`config.mk`:
```
export PLATFORM = ihp-sg13g2
export DESIGN_NAME = axil_arbiter_rr_wr
export DESIGN_NICKNAME = d
export VERILOG_FILES = /design/src/rtl/axil_arbiter_rr_wr.sv
export SDC_FILE = /design/constraint.sdc
export NUM_CORES = 1
export LEC_CHECK = 0
export BUFFER_PORTS_ARGS = -buffer_cell sg13g2_buf_2
export CORE_AREA = 35 35 98 101
export CTS_CLUSTER_SIZE = 7
export DETAILED_ROUTE_END_ITERATION = 8
export DIE_AREA = 0 0 133 136
export HOLD_SLACK_MARGIN = 0.02
export PLACE_DENSITY = 0.4
export SETUP_SLACK_MARGIN = 0.4
export SYNTH_ARGS = -nofsm -noshare
export SYNTH_HDL_FRONTEND = slang
export SYNTH_SLANG_ARGS = --single-unit
```
`constraint.sdc`:
```
create_clock -name aclk -period 0.8 [get_ports aclk]
set_input_delay 0.08 -clock aclk [delete_from_list [all_inputs] [get_ports aclk]]
set_output_delay 0.08 -clock aclk [all_outputs]
set_load 0.02 [all_outputs]
```
`src/rtl/axil_arbiter_rr_wr.sv`:
```
// axil_arbiter_rr_wr: round-robin write-channel arbiter for one AXI-Lite slave.
// Locks the grant from selection until the slave's B handshake completes.
// Ports: aclk, areset (async, active-high); request_wr[N] per-master requests;
//   aw_hs/w_hs/b_hs slave-side handshakes; grant_wr/grant_valid crossbar select;
//   timeout one-cycle pulse when the watchdog forces a release.
// Optional: define AXIL_ARB_TIMEOUT_EN to enable the TIMEOUT_CYCLES watchdog;
//   without it timeout is tied to 0 and the grant is held until b_hs.
module axil_arbiter_rr_wr #(
    parameter int NUMBER_MASTER  = 2,
    parameter int TIMEOUT_CYCLES = 1024,
    parameter int CNT_WIDTH      = $clog2(TIMEOUT_CYCLES + 1)
) (
    input  logic                             aclk,
    input  logic                             areset,
    input  logic [NUMBER_MASTER-1:0]         request_wr,
    input  logic                             aw_hs,
    input  logic                             w_hs,
    input  logic                             b_hs,
    output logic [$clog2(NUMBER_MASTER)-1:0] grant_wr,
    output logic                             grant_valid,
    output logic                             timeout
);

    localparam int GW = $clog2(NUMBER_MASTER);

    typedef enum logic [1:0] {
        IDLE,
        GRANT,
        RESP
    } state_t;

    state_t        state;
    logic [GW-1:0] rr_ptr;
    logic          aw_done;
    logic          w_done;
    logic [GW-1:0] sel;
    logic [GW-1:0] next_ptr;
    logic          resp_done;
    logic          expire;
    logic          release_grant;
    int            scan_idx;

    // Scan from the highest offset down so the lowest offset from rr_ptr
    // with a pending request is the one left in sel.
    always_comb begin
        sel      = '0;
        scan_idx = 0;
        for (int i = NUMBER_MASTER - 1; i >= 0; i--) begin
            scan_idx = int'(rr_ptr) + i;
            if (scan_idx >= NUMBER_MASTER) begin
                scan_idx = scan_idx - NUMBER_MASTER;
            end
            if (request_wr[scan_idx]) begin
                sel = GW'(scan_idx);
            end
        end
    end

    // Explicit wrap keeps the pointer in range for non-power-of-two N.
    assign next_ptr = (grant_wr == GW'(NUMBER_MASTER - 1)) ? '0
                                                           : grant_wr + 1'b1;

    assign resp_done     = (state == RESP) && b_hs;
    assign release_grant = resp_done || expire;

`ifdef AXIL_ARB_TIMEOUT_EN
    logic [CNT_WIDTH-1:0] watchdog;

    // Fires on the edge where the count would reach TIMEOUT_CYCLES.
    assign expire = (state != IDLE) &&
                    (watchdog == CNT_WIDTH'(TIMEOUT_CYCLES - 1));

    always_ff @(posedge aclk or posedge areset) begin
        if (areset) begin
            watchdog <= '0;
            timeout  <= 1'b0;
        end else begin
            // A B handshake coinciding with expiry is a normal completion.
            timeout <= expire && !resp_done;
            if (state == IDLE) begin
                watchdog <= '0;
            end else begin
                watchdog <= watchdog + 1'b1;
            end
        end
    end
`else
    assign expire  = 1'b0;
    assign timeout = 1'b0;
`endif

    always_ff @(posedge aclk or posedge areset) begin
        if (areset) begin
            state       <= IDLE;
            grant_wr    <= '0;
            grant_valid <= 1'b0;
            rr_ptr      <= '0;
            aw_done     <= 1'b0;
            w_done      <= 1'b0;
        end else if (release_grant) begin
            state       <= IDLE;
            grant_valid <= 1'b0;
            aw_done     <= 1'b0;
            w_done      <= 1'b0;
            rr_ptr      <= next_ptr;
        end else begin
            unique case (state)
                IDLE: begin
                    if (|request_wr) begin
                        grant_wr    <= sel;
                        grant_valid <= 1'b1;
                        state       <= GRANT;
                    end
                end
                GRANT: begin
                    if (aw_hs) begin
                        aw_done <= 1'b1;
                    end
                    if (w_hs) begin
                        w_done <= 1'b1;
                    end
                    if ((aw_done || aw_hs) && (w_done || w_hs)) begin
                        state <= RESP;
                    end
                end
                RESP: begin
                end
                default: begin
                    state <= IDLE;
                end
            endcase
        end
    end

endmodule
```
# Word level (Yosys, flattened, before mapping)
# Index checks and enable logic that the tools add are counted.
totals:
  reg_bits: 7
  latch_bits: 0
  ramBits: 0
  mem_bits_ro: 0
  inputBits: 7
  output_inout_bits: 3
  elab_cells: 60
  memories: 0
op_classes:
  add_sub_neg: 4
  n_mul: 0
  div_mod_pow: 0
  n_lt_le_gt_ge: 4
  n_eq_ne: 5
  shift: 0
  n_mux: 24
  bitwise: 1
  reduce_logical: 16
ops:
  columns: ["op", "count"]
  rows:
  - ["32-bit by 3-bit < comparator with 1-bit output (second input constant)", 2]
  - ["32-bit two-way mux", 2]
  - ["1-bit two-way mux", 18]
  - ["2-bit nonzero test", 5]
  - ["2-bit two-way mux", 3]
  - ["3-bit != test (second input constant)", 2]
  - ["2-bit case mux with 3 select lines", 1]
  - ["2-bit AND reduction", 3]
  - ["3-bit AND reduction", 2]
  - ["1-bit by 2-bit subtractor with 3-bit output (second input constant)", 1]
  - ["2-bit by 2-bit subtractor with 3-bit output (second input constant)", 1]
  - ["1-bit by 1-bit adder with 2-bit output (second input constant)", 1]
  - ["2-bit by 1-bit == test with 1-bit output (second input constant)", 1]
  - ["2-bit == test (second input constant)", 1]
  - ["1-bit by 2-bit >= comparator with 1-bit output (second input constant)", 1]
  - ["2-bit >= comparator (second input constant)", 1]
  - ["1-bit logical AND", 2]
  - ["2-bit logical NOT", 1]
  - ["1-bit logical OR", 2]
  - ["2-bit != test (second input constant)", 1]
  - ["2-bit OR reduction", 1]
  - ["1-bit adder (second input constant)", 1]
  - ["1-bit inverter", 1]

# Depth between registers and ports, before layout
depth:
  ltp_word: 8
  depth_mapped: 4
  depth_no_buf: 3

# Worst setup path after synthesis
# OpenSTA, ideal clock, no wires.
synth_timing:
  path_kind: "register to register"
  from: "reg state[1]"
  to: "reg rr_ptr"
  setup_time_ns: 0.117
  arrival_time_ns: 0.470
  t_required_ns: 0.683
  slack_ns: 0.213
  stages_incl_launch_ff: 4
  n_path_buf: 0
  synth_period_minus_slack_ns: 0.587
  path_cell_list: "dfrbpq_1 -> nand2_1 -> nor3_1 -> nand2b_1"
synth_via:
  elab_chain_cells: 2
synth_rtl:
  columns: ["item", "line_no", "source"]
  rows:
  - ["start, declared", "32", "state_t state;"]
  - ["start signal, assigned", "94", "state <= IDLE;"]
  - ["start signal, assigned", "101", "state <= IDLE;"]
  - ["start signal, assigned", "112", "state <= GRANT;"]
  - ["2-bit == test", "63", "assign resp_done = (state == RESP) && b_hs;"]
  - ["1-bit logical AND", "63", null]
  - ["end signal, assigned", "105", "rr_ptr <= next_ptr;"]
  - ["end, declared", "33", "logic [GW-1:0] rr_ptr;"]
# Every way passes these cells.
# A chain may end at the register's enable or synchronous reset.

# Worst setup path after layout
layout_timing:
  from: "reg state[1]"
  to: "reg grant_wr"
layout_via:
  elab_chain_cells: 4
  word_cells_on_any_way: 5
  classes_between: "eq/ne: 1; bitwise: 1; reduce/logical: 3"
layout_rtl:
  columns: ["item", "line_no", "source"]
  rows:
  - ["2-bit == test", "63", null]
  - ["1-bit logical AND", "63", null]
  - ["1-bit inverter (no line)", null, null]
  - ["3-bit AND reduction (no line) (*)", null, null]
  - ["end signal, assigned", "110", "grant_wr <= sel;"]
  - ["end, declared", "19", "output logic [$clog2(NUMBER_MASTER)-1:0] grant_wr,"]
# Every way passes the cells marked *; elsewhere a longest branch is shown, timed or not.

==> flow_metrics.tcl <==
set metrics [dict create \
    cts-root-buf "buf_2" \
    ios 10 \
    ff_latch_area_sq_um 352.0 \
    holdBufCountCts 0 \
    clock_latency_ps 150 \
    timing.fmax_mhz 1579 \
    area_delta_synth_final_pct 29.26 \
    synth_xor_area_share_pct 0 \
    hold_start "request_wr[0]" \
    track_usage_pct 1.063 \
    yosys.area_share.simple_pct 20.46 \
    yosys_warnings 1 \
    setup_violations 0 \
    syn_area_sq_um 638.7 \
    synth_flop_cell "dfrbpq_1" \
    r2r-start "state[1]" \
    synth_common_cells "dfrbpq_1 (7), a21oi_1 (5), nor2_1 (4)" \
    diodes 0 \
    grt_overflow 0 \
    cts_tree "done" \
    power_density_mw_per_mm2 1736 \
    slew_violations 0 \
    clock_skew_ps 7.182 \
    h-tree-depth 1 \
    required_ps 830 \
    dr.pass1.iters 2 \
    ir_worst_vdd_uv 8363 \
    synth_comb_area_leader "simple AND/OR/NAND/NOR gates" \
    gr-usage-metal4_pct 0 \
    avgSynthCellArea_sq_um 16.38 \
    synth_compound_area_share_pct 17.32 \
    metal2_usage_pct 1.775 \
    grt.busiest_layer "Metal3" \
    hp-class "in -> reg" \
    port-buffer-count 8 \
    drc 0 \
    hpwl_microns 1080 \
    synth_mux_area_share_pct 0 \
    critPathLaunchType "flop" \
    yosysMostFrequentCell "dfrbpq_1" \
    synth_top_area_share_pct 53.70 \
    ys_seq_area_share_pct 53.70 \
    yosysTopAreaCell "dfrbpq_1" \
    fillerInstances 277 \
    grt_pass1_wl_microns 1936 \
    grt_max_degree 9 \
    synth_cell_types 17 \
    setup_tns_ps 0 \
    holdWs_ps 76.14 \
    cts_buffers 3 \
    cap_viol_max_count 0 \
    drive_gt1_share_pct 50.94 \
    ant_nets 0 \
    grtUsagemetal3_pct 2.384 \
    cts_sinks 7 \
    startpoint "state[1]" \
    die_area_sq_mm 0.01809 \
    finalInstanceArea_sq_um 825.6 \
    core_sq_mm 0.003803 \
    vias_per_cell 5.208 \
    wl_per_cell_microns 25.74 \
    placed_cell_area_sq_um 693.1 \
    vias 276 \
    crit_arrival_ps 660 \
    multi_input_area_sq_um 261.3 \
    die_y_microns 136 \
    grt_pass1_vias 288 \
    taps 0 \
    synth_cells 39 \
    clk_transition_reported_paths_ps 50 \
    nNetsFinal 61 \
    tightest_slew_ps 207.0 \
    wirelength_microns 1364 \
    critPathMaxFanout 4 \
    min_period_ps 633.2 \
    clockBufferDepth 2 \
    initial_core_util_pct 16.79 \
    grt_antenna_before_repair 0 \
    rows 16 \
    end_kind "flop" \
    min_period_over_period_pct 79.15 \
    drt_iter0_drc 7 \
    p_leak_nw 189.3 \
    gp_congestion 0.4735 \
    ys_ff_latch 7 \
    die_x_microns 133 \
    hold_viol 0 \
    path_class "reg -> reg" \
    outcome "finished clean" \
    fanout_violations 0 \
    rsz0062_at_grt "yes" \
    synth_fp_nets 46 \
    synth_area_leaders "dfrbpq_1 (54%), a21oi_1 (7.1%), nor2_1 (4.5%)" \
    slew_headroom_pct 91.74 \
]
[sequential cells by signal, summed over array words and instances, names as in the netlist]
register,count
aw_done,1
w_done,1
state,2
rr_ptr,1
grant_wr,1
grant_valid,1
[report_power, final]
group / internal (mW) / switching [mW]
clock: 0.0778 / 0.0817
combinational: 0.269 / 0.193
sequential: 0.705 / 0.107
total: 1.05 / 0.382
[placed cells by master (no fill, tap or decap), types with 2 or more instances in the layout]
cell and count:
a21oi_1 4, a21oi_2 2, buf_1 2, buf_2 9
buf_8 3, dfrbpq_1 2, dfrbpq_2 5, inv_1 3
nand2b_1 2, nor2_1 3, nor2_2 3, nor3_1 2
o21ai_1 3
[layer usage]
layer / vias up / wire length [microns]
Metal5: - / 0
Metal4: 0 / 0
Metal3: 0 / 795
Metal2: 115 / 569
Metal1: 161 / -
[per-stage QoR]
stage | setup slack [ps] | cells | total power, mW | util (%)
after floorplan | 224.7 | 39 | 1.035 | -
after global placement | 198.6 | 46 | 1.098 | 18.23
after detailed placement | 178.9 | 46 | 1.094 | 18.23
after CTS | 194.3 | 50 | 1.329 | 19.99
after global routing | 137.2 | 53 | 1.520 | 21.71
final | 166.8 | 53 | 1.433 | 21.71
[path summary, 6_finish.rpt]
path	to	slack, ps	cells past startpoint
hold reg to reg	rr_ptr	310	2
max in group asynchronous	rr_ptr	470	2
setup / recovery	grant_wr	170	4
hold / removal	grant_wr	80	2
setup reg to reg	grant_wr	170	4
min in group asynchronous	w_done	300	2
[critical path, cell delays in order, from the launching register on]
cell and delay [ps]:
dfrbpq_2 210, buf_4 80, nor2_2 70, and2_1 100, a21oi_2 50
[cells by family after synthesis]
group | Yosys count
flops | 7
other cells | 1
compound gates | 11
buf+inv | 5
simple gates | 15
[cell type report]
class,instances,area share [%]
clock buffers,3,3.297
clock inverters,1,0.6593
inverters,3,2.198
multi-input cells,26,31.65
flip-flops and latches,7,42.64
tie cells,1,0.8791
repair buffers,12,18.68
[what timing repair did]
| action | CTS | global route |
|---|---|---|
| setup buffers | 0 | 3 |
| pin swaps | 4 | 3 |
| endpoints found under the setup margin | 9 | 9 |
| gates resized for setup | 5 | 7 |
Power figures use the tool's default switching activity.
